### src/rtl/flit_sink_monitor_if.sv
// Flit handshake bundle between a flit source and flit_sink_monitor.
interface flit_sink_monitor_if #(
   parameter int FLIT_W = 54
);
   logic              flit_valid;
   logic [FLIT_W-1:0] flit_data;
   logic              flit_ready;

   modport master (output flit_valid, output flit_data, input flit_ready);
   modport slave  (input flit_valid, input flit_data, output flit_ready);
endinterface

### src/rtl/flit_sink_monitor.sv
// Packet sink: delimits flit packets, reports length and bit-toggle activity.
// Optional FLIT_HALF_TOGGLE_EN adds per-half toggle reports.
module flit_sink_monitor #(
   parameter int FLIT_W  = 54,
   parameter int PAYLOAD = 20,
   parameter int MAX_LEN = 255
) (
   input  logic                 clk,
   input  logic                 rst_n,
   flit_sink_monitor_if.slave   flit,
   output logic                 pkt_done,
   output logic [7:0]           pkt_len,
   output logic [15:0]          pkt_toggles,
   output logic                 len_err,
   output logic [15:0]          pkt_count,
`ifdef FLIT_HALF_TOGGLE_EN
   output logic [15:0]          pkt_toggles_lo,
   output logic [15:0]          pkt_toggles_hi,
`endif
   output logic [31:0]          total_toggles
);
   localparam int unsigned FW   = FLIT_W;
   localparam int unsigned LO_W = FLIT_W / 2;

   typedef enum logic [1:0] {IDLE, RECV, REPORT} state_t;

   state_t            state_q, state_d;
   logic [7:0]        len_q, len_d;
   logic [15:0]       acc_q, acc_d;
   logic [FLIT_W-1:0] prev_q;
   logic [7:0]        pkt_len_q;
   logic [15:0]       pkt_tog_q;
   logic              len_err_q;
   logic [15:0]       count_q;
   logic [31:0]       total_q;
   logic [FLIT_W-1:0] diff;
   logic [15:0]       tog, tog_lo, tog_hi;
   logic [32:0]       tot_sum;
   logic              accept, report_entry;
`ifdef FLIT_HALF_TOGGLE_EN
   logic [15:0]       acc_lo_q, acc_lo_d, acc_hi_q, acc_hi_d;
   logic [15:0]       pkt_lo_q, pkt_hi_q;
`endif

   assign flit.flit_ready = (state_q != REPORT);
   assign accept          = flit.flit_valid && flit.flit_ready;

   always_comb begin
      tog_lo = '0;
      tog_hi = '0;
      diff   = flit.flit_data ^ prev_q;
      for (int unsigned i = 0; i < FW; i++) begin
         if (i < LO_W) tog_lo = tog_lo + 16'(diff[i]);
         else          tog_hi = tog_hi + 16'(diff[i]);
      end
      tog = tog_lo + tog_hi;
   end

   // len_d/acc_d always hold the packet totals as of the edge, so the report
   // registers load from them on either REPORT entry path.
   always_comb begin
      state_d = state_q;
      len_d   = len_q;
      acc_d   = acc_q;
`ifdef FLIT_HALF_TOGGLE_EN
      acc_lo_d = acc_lo_q;
      acc_hi_d = acc_hi_q;
`endif
      case (state_q)
         IDLE: begin
            if (accept) begin
               len_d   = 8'd1;
               acc_d   = tog;
`ifdef FLIT_HALF_TOGGLE_EN
               acc_lo_d = tog_lo;
               acc_hi_d = tog_hi;
`endif
               state_d = (len_d == 8'(MAX_LEN)) ? REPORT : RECV;
            end
         end
         RECV: begin
            if (!flit.flit_valid) begin
               state_d = REPORT;
            end else begin
               len_d = len_q + 8'd1;
               acc_d = acc_q + tog;
`ifdef FLIT_HALF_TOGGLE_EN
               acc_lo_d = acc_lo_q + tog_lo;
               acc_hi_d = acc_hi_q + tog_hi;
`endif
               if (len_d == 8'(MAX_LEN)) state_d = REPORT;
            end
         end
         REPORT:  state_d = IDLE;
         default: state_d = IDLE;
      endcase
   end

   assign report_entry = (state_d == REPORT) && (state_q != REPORT);
   assign tot_sum      = {1'b0, total_q} + {17'b0, pkt_tog_q};

   always_ff @(posedge clk) begin
      if (!rst_n) begin
         state_q   <= IDLE;
         len_q     <= '0;
         acc_q     <= '0;
         prev_q    <= '0;
         pkt_len_q <= '0;
         pkt_tog_q <= '0;
         len_err_q <= 1'b0;
         count_q   <= '0;
         total_q   <= '0;
`ifdef FLIT_HALF_TOGGLE_EN
         acc_lo_q  <= '0;
         acc_hi_q  <= '0;
         pkt_lo_q  <= '0;
         pkt_hi_q  <= '0;
`endif
      end else begin
         state_q <= state_d;
         len_q   <= len_d;
         acc_q   <= acc_d;
`ifdef FLIT_HALF_TOGGLE_EN
         acc_lo_q <= acc_lo_d;
         acc_hi_q <= acc_hi_d;
`endif
         if (accept) prev_q <= flit.flit_data;
         if (report_entry) begin
            pkt_len_q <= len_d;
            pkt_tog_q <= acc_d;
            len_err_q <= (len_d != 8'(PAYLOAD));
`ifdef FLIT_HALF_TOGGLE_EN
            pkt_lo_q  <= acc_lo_d;
            pkt_hi_q  <= acc_hi_d;
`endif
         end
         if (state_q == REPORT) begin
            count_q <= count_q + 16'd1;
            total_q <= tot_sum[32] ? '1 : tot_sum[31:0];
         end
      end
   end

   assign pkt_done      = (state_q == REPORT);
   assign pkt_len       = pkt_len_q;
   assign pkt_toggles   = pkt_tog_q;
   assign len_err       = len_err_q;
   assign pkt_count     = count_q;
   assign total_toggles = total_q;
`ifdef FLIT_HALF_TOGGLE_EN
   assign pkt_toggles_lo = pkt_lo_q;
   assign pkt_toggles_hi = pkt_hi_q;
`endif
endmodule

### src/flat_wrapper.sv
// flat-port wrapper written by rule: the top's interface ports become plain ports
module flit_sink_monitor_flat 
#(
   parameter int FLIT_W  = 54,
   parameter int PAYLOAD = 20,
   parameter int MAX_LEN = 255
)
  (clk, rst_n, pkt_done, pkt_len, pkt_toggles, len_err, pkt_count, total_toggles, flit_flit_valid, flit_flit_data, flit_flit_ready);
  flit_sink_monitor_if #(.FLIT_W(FLIT_W)) flit_i ();
  input  logic clk;
  input  logic rst_n;
  output logic pkt_done;
  output logic [7:0] pkt_len;
  output logic [15:0] pkt_toggles;
  output logic len_err;
  output logic [15:0] pkt_count;
  output logic [31:0] total_toggles;
  input wire logic [$bits(flit_i.flit_valid)-1:0] flit_flit_valid;
  input wire logic [$bits(flit_i.flit_data)-1:0] flit_flit_data;
  output wire logic [$bits(flit_i.flit_ready)-1:0] flit_flit_ready;
  assign flit_i.flit_valid = flit_flit_valid;
  assign flit_i.flit_data = flit_flit_data;
  assign flit_flit_ready = flit_i.flit_ready;
  flit_sink_monitor #(.FLIT_W(FLIT_W), .PAYLOAD(PAYLOAD), .MAX_LEN(MAX_LEN)) u_core (.clk(clk), .rst_n(rst_n), .flit(flit_i), .pkt_done(pkt_done), .pkt_len(pkt_len), .pkt_toggles(pkt_toggles), .len_err(len_err), .pkt_count(pkt_count), .total_toggles(total_toggles));
endmodule
### config.mk
export PLATFORM = asap7
export DESIGN_NAME = flit_sink_monitor_flat
export DESIGN_NICKNAME = d
export VERILOG_FILES = /design/src/rtl/flit_sink_monitor_if.sv /design/src/rtl/flit_sink_monitor.sv /design/src/flat_wrapper.sv
export SDC_FILE = /design/constraint.sdc
export NUM_CORES = 1
export LEC_CHECK = 0
export ABC_AREA = 1
export BUFFER_PORTS_ARGS = -buffer_cell BUFx2_ASAP7_75t_R
export CAP_MARGIN = 25
export CORE_MARGIN = 1
export CORE_UTILIZATION = 26
export CORNER = BC
export DETAILED_ROUTE_END_ITERATION = 10
export PLACE_DENSITY = 0.46
export SETUP_SLACK_MARGIN = 20.0
export SYNTH_ARGS = -nofsm -noshare
export SYNTH_HDL_FRONTEND = slang
export SYNTH_SLANG_ARGS = --single-unit
### constraint.sdc
# times in ps, capacitances in fF
create_clock -name clk -period 2390 [get_ports clk]
set_input_delay 478 -clock clk [delete_from_list [all_inputs] [get_ports clk]]
set_output_delay 478 -clock clk [all_outputs]
set_load 1 [all_outputs]
## Yosys cells after proc, flatten, opt, wreduce, memory -nomap -nowiden

Index checks and enable logic that the tools add are counted.

- Order comparisons: 0
- Bitwise operators: 1
- Mux-type cells: 11
- $add $sub $neg: 57
- Div/mod/pow operators: 0
- Eq/ne operators: 6
- Multipliers: 0
- Reduce and logical (&&, ||, !) cells: 3
- Shifts and indexed selects: 0

Operators with widths:

| operator | number |
|---|---|
| 16-bit by 1-bit adder with 16-bit output | 50 |
| 54-bit XOR | 1 |
| 32-bit by 16-bit adder with 33-bit output | 1 |
| 16-bit adder | 2 |
| 16-bit 2-to-1 mux | 2 |
| 32-bit 2-to-1 mux | 1 |
| 16-bit one-hot mux with 2 select lines | 1 |
| 16-bit by 1-bit adder with 16-bit output (second input constant) | 1 |
| 8-bit 2-to-1 mux | 2 |
| 8-bit one-hot mux with 2 select lines | 1 |
| 8-bit by 1-bit adder with 8-bit output (second input constant) | 1 |
| 8-bit equality test (second input constant) | 1 |
| 8-bit by 5-bit != test with 1-bit output (second input constant) | 1 |
| 2-bit 2-to-1 mux | 3 |
| 1-bit by 1-bit adder with 2-bit output | 2 |
| 2-bit equality test (second input constant) | 2 |
| 2-bit one-hot mux with 2 select lines | 1 |
| 2-bit by 1-bit equality test with 1-bit output (second input constant) | 1 |
| 1-bit logical AND | 2 |
| 2-bit logical NOT | 1 |
| 2-bit != test (second input constant) | 1 |

- ROM bits: 0
- Word-level logic and storage cells: 87
- Input port bits: 57
- Memory bits (writable): 0
- Register bits after elaboration: 153
- Memories: 0
- Bits in latches: 0
- Output and inout port bits: 75

## Depth between registers and ports, before layout

Gate-level depths: netlist (run 1).

- Depth after elaboration: 31
- Depth in mapped cells: 30
- Gate-level depth less buffers: 30

## Worst setup path before layout (run 1)

Ideal clock, no wire load.

- Path type: input to register
- From: input port flit_flit_data[1]
- To: register u_core.pkt_tog_q[10] (netlist: u_core.pkt_toggles[10])
- Path buffers: 0
- Data required time: 2375.3 ps
- Cell stages on the path: 27
- Setup slack: 1266.1 ps
- Library setup time: 14.7 ps
- Arrival: 1109.2 ps
- Cell sequence: XOR2x2 XOR2x2 FAx1 INVx1 FAx1 INVx1 FAx1 INVx1 FAx1 INVx1 FAx1 INVx1 FAx1 INVx1 FAx1 NOR2x1 FAx1 INVx1 FAx1 FAx1 FAx1 OAI21x1 AND2x2 NAND2x1 AND3x1 NOR2x1 AOI21x1

- Longest elaborated chain between the ends: 31
- Elaborated cells on any way between the ends: 32
- Those cells by class: 28 x add/sub; 3 x mux; 1 x bitwise

Ends and longest elaborated chain:

| element | line | text |
|---|---|---|
| start, declared | flat_wrapper.sv:19 | `input wire logic [$bits(flit_i.flit_data)-1:0] flit_flit_data;` |
| 54-bit XOR (*) | flit_sink_monitor.sv:51 | `diff = flit.flit_data ^ prev_q;` |
| 1-bit by 1-bit adder with 2-bit output (*) | flit_sink_monitor.sv:53 | `if (i < LO_W) tog_lo = tog_lo + 16'(diff[i]);` |
| 16-bit by 1-bit adder with 16-bit output (*) (25 in a row) | flit_sink_monitor.sv:53 |  |
| 16-bit adder (*) | flit_sink_monitor.sv:56 | `tog = tog_lo + tog_hi;` |
| 16-bit adder | flit_sink_monitor.sv:86 | `acc_d = acc_q + tog;` |
| 16-bit 2-to-1 mux | flit_sink_monitor.sv:82 | `if (!flit.flit_valid) begin` |
| 16-bit one-hot mux with 2 select lines (*) | flit_sink_monitor.sv:69 | `case (state_q)` |
| end signal, assigned | flit_sink_monitor.sv:109 | `pkt_tog_q <= '0;` |
| end signal, assigned | flit_sink_monitor.sv:130 | `pkt_tog_q <= acc_d;` |
| end, declared | flit_sink_monitor.sv:32 | `logic [15:0] pkt_tog_q;` |

Every way passes the cells marked *; elsewhere a longest branch is shown, timed or not.
A chain may end at the register's enable or synchronous reset.

## Worst setup path after layout (run 1)

- From: input port flit_flit_data[28]
- To: register u_core.pkt_tog_q[14] (netlist: u_core.pkt_toggles[14])

- Longest elaborated chain between the ends: 31
- Elaborated cells on any way between the ends: 32
- Those cells by class: 28 x add/sub; 3 x mux; 1 x bitwise

Ends and longest elaborated chain:

| element | line | text |
|---|---|---|
| 54-bit XOR (*) | flit_sink_monitor.sv:51 |  |
| 1-bit by 1-bit adder with 2-bit output (*) | flit_sink_monitor.sv:54 | `else tog_hi = tog_hi + 16'(diff[i]);` |
| 16-bit by 1-bit adder with 16-bit output (*) (25 in a row) | flit_sink_monitor.sv:54 |  |
| 16-bit adder (*) | flit_sink_monitor.sv:56 |  |
| 16-bit adder | flit_sink_monitor.sv:86 |  |
| 16-bit 2-to-1 mux | flit_sink_monitor.sv:82 |  |
| 16-bit one-hot mux with 2 select lines (*) | flit_sink_monitor.sv:69 |  |

Marked as above.

==> impl_metrics.env, run 1 <==
export IMPL_cp_max_fo=3
export IMPL_die_area_sq_um=632
export IMPL_die_w_um=25.1
export IMPL_drtAntennaViolNets=0
export IMPL_fin_worst_skew_ps=6.90
export IMPL_nFillCells=2464
export IMPL_worstHoldStart="u_core.pkt_len[3]"
export IMPL_start_util_pct=26.3
export IMPL_drc_errors=0
export IMPL_syn_nets=1213
export IMPL_max_cap_viol_count=0
export IMPL_cp_data_required_time_ps=2432
export IMPL_rrSetupSlack_ps=1659
export IMPL_relSlewSlack_pct=21.2
export IMPL_synth_cells=1106
export IMPL_clockBufferDepth=2
export IMPL_avgRoutedWirePerCell_um=2.06
export IMPL_status="complete, no violations"
export IMPL_hold_violations=0
export IMPL_drt_iter0_drc=152
export IMPL_hold_path_depth=1
export IMPL_syn_avg_cell_area_sq_um=0.126
export IMPL_postCtsSetupRepairBufs=0
export IMPL_worstSkewPairLatency_ps=63
export IMPL_syn2layout_area_growth_pct=13.6
export IMPL_grt_max_degree=63
export IMPL_r2r_start="u_core.prev_q[28]"
export IMPL_synth_distinct_cells=40
export IMPL_reg2regPathDepth=26
export IMPL_grt_pass1_wl_um=4600
export IMPL_drv_slew=0
export IMPL_grt_pass1_vias=8807
export IMPL_wl_um=2890
export IMPL_rsz0062_at_grt="false"
export IMPL_final_cell_mix="INVx1, DFFHQNx1, BUFx2"
export IMPL_cp_slowest_cell="FAx1"
export IMPL_cts_tree="built"
export IMPL_cp_arrival_ps=1158
export IMPL_hold_buffers=0
export IMPL_cp_startpoint="flit_flit_data[28]"
export IMPL_n_antenna_cell=0
export IMPL_cp_end_kind="register"
export IMPL_finalSetupTns_ps=0
export IMPL_syn_area_sq_um=139
export IMPL_cts_buffers=17
export IMPL_drt_pass1_iter_count=3
export IMPL_cts_root_buf="BUFx8"
export IMPL_cts_max_level=4
export IMPL_ys_ff_latch=153
export IMPL_worstMarginPinSlew_ps=252
export IMPL_setup_viol=0
export IMPL_min_delay_worst_endpoint="u_core.pkt_len[3]"
export IMPL_drive_above_1_share_pct=34.1
export IMPL_grt_usage_pct=5.81
export IMPL_avgViaCountPerCell=6.36
export IMPL_row_count=85
export IMPL_synth_seq_area_share_pct=32.1
export IMPL_post_dp_hpwl_um=2190
export IMPL_period_minus_slack_ps=1116
export IMPL_crit_top_cell="FAx1"
export IMPL_critical_path_max_stage_delay_ps=71
export IMPL_worst_r2r_endpoint="u_core.pkt_toggles[14]"
export IMPL_yosysWarnings=1
export IMPL_final_nets=1326
export IMPL_portBuffers=131
export IMPL_worst_setup_path_type="in -> reg"
export IMPL_ios=132
export IMPL_die_h_um=25.1
export IMPL_layout_commonest_cell="INVx1"
export IMPL_grt_overflow=0
export IMPL_fmax_mhz=896
export IMPL_finalCritPeriodShare_pct=46.7
export IMPL_cts_sinks=153
export IMPL_gp_congestion=0.530
export IMPL_hold_class="reg -> reg"
export IMPL_clk_pin_slew_worst_paths_ps=10
export IMPL_core_area_sq_um=529
export IMPL_cp_start_kind="input port"
export IMPL_cts_resized=0
export IMPL_via_count=8913
[metrics by stage]
stage | utilization [%] | setup WS (ps) | area [sq um] | instances | hold WS (ps)
3_5_place_dp | 28.5 | 1216 | 151 | 1370 | 36.8
2_1_floorplan | - | 1266 | 139 | 1106 | 35.1
6_report | 29.9 | 1274 | 158 | 1401 | 36.4
5_1_grt | 29.9 | 1240 | 158 | 1401 | 38.5
4_1_cts | 29.9 | 1271 | 158 | 1401 | 37.1
3_3_place_gp | 28.5 | 1219 | 151 | 1370 | 36.4
[worst max-delay path by stage]
stage | endpoint | cells after the start | slack [ps]
floorplan | u_core.pkt_toggles[10] | 27 | 1266
global placement | u_core.pkt_toggles[14] | 27 | 1219
global route | u_core.pkt_toggles[10] | 28 | 1240
CTS | u_core.pkt_toggles[14] | 27 | 1271
detailed placement | u_core.pkt_toggles[14] | 27 | 1216
finish | u_core.pkt_toggles[14] | 27 | 1274
[state kept, by name, indices dropped and copies added, names as in the netlist]
signal	flops
u_core.prev_q	54
u_core.pkt_toggles	16
u_core.len_err	1
u_core.len_q	8
u_core.pkt_len	8
u_core.total_toggles	32
u_core.state_q	2
u_core.pkt_count	16
u_core.acc_q	16
[per-layer routing]
| metal | vias to the layer above | track usage (%) | part of all wire [%] | routed length, um |
|---|---|---|---|---|
| M1 | 3625 | - | - | - |
| M2 | 4941 | 12.9 | 43 | 1240 |
| M3 | 269 | 11.2 | 48 | 1380 |
| M4 | 78 | 2.10 | 6.0 | 172 |
| M5 | 0 | 2.27 | 3.5 | 102 |
| M6 | 0 | 0 | 0 | 0 |
| M7 | - | 0 | 0 | 0 |
[cell usage after synthesis (all sizes together)]
master	count	area share [%]
AND2	33	2.1
AND3	40	2.7
AND4	4	0.29
AND5	3	0.25
AO21	73	4.6
AO221	2	0.21
AO32	5	0.42
AOI21	62	5.2
AOI211	3	0.38
AOI22	1	0.10
BUF	41	2.4
DFFHQN	153	32
FA	50	7.3
INV	208	6.6
MAJ	5	0.47
NAND2	104	6.7
NAND3	6	0.69
NOR2	86	5.6
NOR3	3	0.35
OA21	41	3.0
OA211	55	4.6
OA22	1	0.10
OAI21	18	1.5
OAI22	1	0.10
OR2	1	0.063
OR4	3	0.22
OR5	2	0.17
XNOR2	60	6.9
XOR2	42	4.9
[cells by family (layout without fill, tap and decap cells)]
family	after synthesis	in the layout	synth area share (%)
AOI/OAI and AO/OA	262	262	20.2
xor gates and xnor gates	102	102	11.8
adders and majority gates	55	55	7.80
buffers and inverters	249	374	9.04
DFF	153	153	32.1
and+or+nand+nor	285	285	19.1
[worst max-delay path, delay by kind of cell]
| kind | cells | cell delay [ps] |
|---|---|---|
| AO/OA/AOI/OAI | 2 | 34 |
| buffers and inverters | 8 | 110 |
| XOR/XNOR | 2 | 53 |
| adder cells (fa/ha/maj) | 11 | 400 |
| AND/OR/NAND/NOR | 4 | 80 |
[layout make-up]
class | instances | area [sq um] | area share [%]
well taps | 170 | 4.96 | 3.14
flip-flops and latches | 153 | 44.6 | 28.2
repair buffers | 135 | 9.90 | 6.26
clock buffers | 24 | 6.55 | 4.14
inverters | 208 | 9.23 | 5.84
clock inverters | 7 | 0.860 | 0.544
multi-input cells | 704 | 82.0 | 51.9
Power of run 1 is not shown: default switching activity piles up to over one toggle a cycle in this logic, so the estimate is an artifact.
==> inputs of run 2 (changes only) <==
- clock period: 2390 -> 1130 ps (I/O delays scaled with it)
==> run 2 against run 1 <==
  * Sequential cell count stayed put
  * Sequential share of layout area down 0.15 points
  * Worst hold slack barely moved
  * Via count increased by 0.12%
  * Clock skew about the same
  * Highest routed layer unchanged
  * Critical path type unchanged
  * Die area stayed put
  * Critical path depth unchanged
  * Routed wire length decreased by 0.10%
  * Non-clock buffer count stayed put
  * First-iteration DRC count fell by 4.6%
  * Critical endpoint unchanged
  * Core utilization is 0.16 points higher
  * Cell count about the same
==> impl_metrics.env, run 2 (synthesis gave the netlist of run 1 again) <==
export IMPL_status="complete, no violations"
export IMPL_place_area_sq_um=151
export IMPL_finalCritPeriodShare_pct=76.5
export IMPL_cp_data_required_time_ps=1172
export IMPL_worst_setup_path_type="in -> reg"
export IMPL_wl_um=2890
export IMPL_drt_pass1_iter_count=4
export IMPL_crit_end="u_core.pkt_toggles[14]"
export IMPL_multi_input_area_sq_um=82.0
export IMPL_seq_area_sq_um=44.6
export IMPL_avgRoutedWirePerCell_um=2.06
export IMPL_dr_wl_m4_um=193
export IMPL_layoutNonFillerInstCount=1402
export IMPL_cp_end_kind="register"
export IMPL_hold_class="reg -> reg"
export IMPL_worstMarginPinSlew_ps=218
export IMPL_cts_resized=0
export IMPL_holdWs_ps=36.3
export IMPL_worst_r2r_endpoint="u_core.pkt_toggles[14]"
export IMPL_cts_sinks=153
export IMPL_n_antenna_cell=0
export IMPL_ios=132
export IMPL_clockBufferDepth=2
export IMPL_grt_usage_pct=5.80
export IMPL_layout_commonest_cell="INVx1"
export IMPL_grt_max_degree=57
export IMPL_die_area_sq_um=632
export IMPL_drive_above_1_share_pct=34.2
export IMPL_final_cell_mix="INVx1, DFFHQNx1, BUFx2"
export IMPL_core_area_sq_um=529
export IMPL_grt_pass1_wl_um=4600
export IMPL_drc_errors=0
export IMPL_cts_max_level=4
export IMPL_relSlewSlack_pct=32.0
export IMPL_hold_buffers=0
export IMPL_cp_max_fo=3
export IMPL_syn2layout_area_growth_pct=14.2
export IMPL_rsz0062_at_grt="false"
export IMPL_postCtsSetupRepairBufs=0
export IMPL_reg2regPathDepth=26
export IMPL_avgViaCountPerCell=6.37
export IMPL_grt_overflow=0
export IMPL_cp_arrival_ps=907
export IMPL_dp_cells=1370
export IMPL_final_nets=1326
export IMPL_fmax_mhz=1160
export IMPL_dr_wl_m3_um=1370
export IMPL_cts_tree="built"
export IMPL_die_w_um=25.1
export IMPL_finalSetupTns_ps=0
export IMPL_cp_start_kind="input port"
export IMPL_via_count=8924
export IMPL_wl_m2_um=1220
export IMPL_fin_area_sq_um=159
export IMPL_worstSkewPairLatency_ps=63
export IMPL_cts_buffers=17
export IMPL_drv_slew=0
export IMPL_post_dp_hpwl_um=2180
export IMPL_drtAntennaViolNets=0
export IMPL_cts_root_buf="BUFx8"
export IMPL_gp_congestion=0.531
export IMPL_grt_pass1_vias=8815
export IMPL_r2r_start="u_core.prev_q[0]"
export IMPL_cp_startpoint="flit_flit_data[28]"
export IMPL_clk_pin_slew_worst_paths_ps=11
export IMPL_die_h_um=25.1
export IMPL_start_util_pct=26.3
export IMPL_hold_violations=0
export IMPL_largest_reg_flops=54
export IMPL_rrSetupSlack_ps=397
export IMPL_fin_worst_skew_ps=6.86
export IMPL_drt_iter0_drc=145
export IMPL_max_cap_viol_count=0
export IMPL_setup_viol=0
export IMPL_period_minus_slack_ps=865
export IMPL_portBuffers=131
export IMPL_row_count=85
export IMPL_nFillCells=2459
export IMPL_regMostFlops="u_core.prev_q"
[run 2: worst min-delay path by stage]
stage                     slack (ps)               from  depth (start not counted)                end
after floorplan                   35  u_core.pkt_len[0]                          1  u_core.pkt_len[0]
after global placement            36  u_core.pkt_len[0]                          1  u_core.pkt_len[0]
after detailed placement          37  u_core.pkt_len[3]                          1  u_core.pkt_len[3]
after CTS                         37  u_core.pkt_len[3]                          1  u_core.pkt_len[3]
after global routing              38  u_core.pkt_len[3]                          1  u_core.pkt_len[3]
final                             36  u_core.pkt_len[3]                          1  u_core.pkt_len[3]
[run 2: layout make-up]
type,count,share of cell area (%)
Clock buffer,24,4.42
Clock inverter,8,0.771
Inverter,208,5.81
Multi-Input combinational cell,704,51.6
Sequential cell,153,28.1
Tap cell,170,3.12
Timing Repair Buffer,135,6.23
[run 2: stage by stage]
step | util, % | setup slack [ps]
2_1_floorplan | - | 258
3_3_place_gp | 28.5 | 212
3_5_place_dp | 28.5 | 208
4_1_cts | 30.0 | 265
5_1_grt | 30.0 | 230
6_report | 30.0 | 265
[run 2: worst max-delay path, stage by stage]
cell and delay (ps):
BUFx2 12, XOR2x2 26, XOR2x2 27, FAx1 29, INVx1 14, FAx1 32, INVx1 14, FAx1 30
INVx1 14, FAx1 30, INVx1 14, FAx1 30, INVx1 14, FAx1 30, INVx1 14, FAx1 47
NOR2x1 19, FAx1 18, INVx1 14, FAx1 72, FAx1 49, FAx1 33, OAI21x1 24, AND3x1 28
AND3x1 21, NOR2x1 12, AOI21x1 10
[run 2: per-layer routing]
metal | global-route usage [%] | vias to the layer above | share of wire, %
M1 | - | 3624 | -
M2 | 12.8 | 4945 | 42
M3 | 11.0 | 277 | 47
M4 | 2.41 | 78 | 6.7
M5 | 2.16 | 0 | 3.4
M6 | 0 | 0 | 0
M7 | 0 | - | 0
Power of run 2 is left out for the same reason.
==> inputs of run 3 (changes only) <==
- ABC_AREA: 1 -> 0
- clock period: 1130 -> 880 ps (I/O delays scaled with it)
==> run 3 against run 2 <==
  * Synthesized cell count is 0.45% lower
  * Sequential share of layout area hardly changed
  * Cell count is 1.2% lower
  * Cell area is 0.10% higher
  * Clock-buffer cell count is 3 higher
  * Area after synthesis is 0.63% higher
  * Worst hold slack better by 6.2 ps
  * Non-clock buffer count is 3 higher
  * Highest routed layer unchanged
  * Core utilization is 0.11 points lower
==> impl_metrics.env, run 3 <==
export IMPL_seq_area_sq_um=44.6
export IMPL_synth_seq_area_share_pct=31.9
export IMPL_ios=132
export IMPL_finalCritPeriodShare_pct=91.8
export IMPL_drt_iter0_drc=151
export IMPL_yosys_area_top_type="DFFHQNx1"
export IMPL_drtAntennaViolNets=0
export IMPL_grt_overflow=0
export IMPL_setup_slack_ps=72.5
export IMPL_grt_max_degree=158
export IMPL_critical_path_max_stage_delay_ps=43
export IMPL_final_nets=1309
export IMPL_n_antenna_cell=0
export IMPL_worstMarginPinSlew_ps=261
export IMPL_fin_worst_skew_ps=9.65
export IMPL_synth_simple_area_share_pct=18.7
export IMPL_drt_pass1_iter_count=3
export IMPL_cp_start_kind="input port"
export IMPL_final_cell_mix="INVx1, DFFHQNx1, BUFx2"
export IMPL_portBuffers=131
export IMPL_rsz0062_at_grt="false"
export IMPL_synth_top_area_share_pct=31.9
export IMPL_ys_flop_type="DFFHQNx1"
export IMPL_drive_above_1_share_pct=42.8
export IMPL_cts_sinks=153
export IMPL_syn_area_sq_um=140
export IMPL_status="complete, no violations"
export IMPL_hold_class="reg -> reg"
export IMPL_cp_data_required_time_ps=925
export IMPL_clockBufferDepth=2
export IMPL_synthTopCellsByCount="INVx1, DFFHQNx1, OA211x2"
export IMPL_die_area_sq_um=635
export IMPL_avgViaCountPerCell=6.66
export IMPL_synth_most_common_cell="INVx1"
export IMPL_synth_area_leaders="DFFHQNx1, XNOR2x2, OA211x2"
export IMPL_crit_top_cell="FAx1"
export IMPL_dp_slack_ps=-15.4
export IMPL_nFillCells=2470
export IMPL_cts_max_level=4
export IMPL_synth_comb_area_leader="compound AO/OA/AOI/OAI gates"
export IMPL_grt_usage_pct=5.93
export IMPL_yosysWarnings=1
export IMPL_cts_resized=0
export IMPL_die_w_um=25.2
export IMPL_worst_setup_path_type="in -> reg"
export IMPL_yosys_area_share_xor_xnor_pct=12.5
export IMPL_grt_pass1_vias=8755
export IMPL_post_dp_hpwl_um=2260
export IMPL_cp_arrival_ps=853
export IMPL_drv_slew=0
export IMPL_drc_errors=0
export IMPL_row_count=85
export IMPL_regMostFlops="u_core.prev_q"
export IMPL_synth_async_sr_flop_share_pct=0
export IMPL_relSlewSlack_pct=18.4
export IMPL_place_area_sq_um=151
export IMPL_synth_cells=1101
export IMPL_fin_area_sq_um=159
export IMPL_via_count=9220
export IMPL_syn_avg_cell_area_sq_um=0.127
export IMPL_cp_end_kind="register"
export IMPL_synth_compound_area_share_pct=19.0
export IMPL_synth_fa_ha_area_share_pct=9.07
export IMPL_grt_pass1_wl_um=4720
export IMPL_ys_ff_latch=153
export IMPL_clk_pin_slew_worst_paths_ps=10
export IMPL_hold_violations=0
export IMPL_layout_commonest_cell="INVx1"
export IMPL_max_cap_viol_count=0
export IMPL_largest_reg_flops=54
export IMPL_syn_nets=1208
export IMPL_period_minus_slack_ps=808
export IMPL_syn2layout_area_growth_pct=13.6
export IMPL_cts_buffers=17
export IMPL_wl_um=3050
export IMPL_cp_max_fo=5
export IMPL_core_area_sq_um=532
export IMPL_worstSkewPairLatency_ps=65
export IMPL_gp_congestion=0.537
export IMPL_synth_distinct_cells=38
export IMPL_cts_tree="built"
export IMPL_cts_root_buf="BUFx8"
export IMPL_avgRoutedWirePerCell_um=2.20
export IMPL_die_h_um=25.2
export IMPL_fmax_mhz=1240
export IMPL_setup_viol=0
export IMPL_start_util_pct=26.3
export IMPL_cp_slowest_cell="FAx1"
export IMPL_multi_input_area_sq_um=83.0
==> run 3: area by class of cell <==
class / instances / share of cell area, %
clock buffer: 27 / 4.66
clock inverter: 5 / 0.293
inverter: 191 / 5.26
multi-input combinational: 701 / 52.2
sequential: 153 / 28.0
tap: 170 / 3.12
timing repair buffer: 138 / 6.42
==> run 3: stage by stage <==
stage	hold WS, ps	TNS (ps)	util (%)	cells
floorplan	40.3	0	-	1101
global placement	42.2	-54.1	28.4	1351
detailed placement	42.4	-95.6	28.4	1351
CTS	42.6	0	29.9	1383
global route	43.9	0	29.9	1385
finish	42.5	0	29.9	1385
==> run 3: kinds of logic after synthesis <==
family	Yosys count
AOI/OAI and AO/OA	236
xor gates and xnor gates	109
adders and majority gates	69
buffers and inverters	247
DFF	153
and+or+nand+nor	287
==> run 3: path summary, 6_finish.rpt <==
path / start / end / slack (ps) / cells after the start
worst max-delay path: flit_flit_data[0] / u_core.pkt_toggles[13] / 72 / 29
worst min-delay path: u_core.total_toggles[31] / u_core.total_toggles[31] / 43 / 1
worst max register to register: u_core.prev_q[0] / u_core.pkt_toggles[13] / 154 / 28
worst min register to register: u_core.total_toggles[31] / u_core.total_toggles[31] / 43 / 1
==> run 3: layer usage <==
metal,vias to the layer above,wire (um),track usage (%)
M7,-,0,0
M6,0,0,0
M5,0,76,1.73
M4,81,184,2.41
M3,312,1460,11.4
M2,5121,1320,13.4
M1,3706,-,-
==> run 3: timing repair <==
action                     in CTS  in global routing
setup buffers                   0                  2
hold buffers                    0                  0
setup endpoints to repair       0                  3
==> run 3: worst max-delay path, delay by kind of cell <==
family,cells,cell delay (ps)
fa+ha+maj,13,392
buf+inv,10,141
simple gates,3,62
xor+xnor,2,55
compound gates,1,21
Power of run 3 is left out for the same reason.
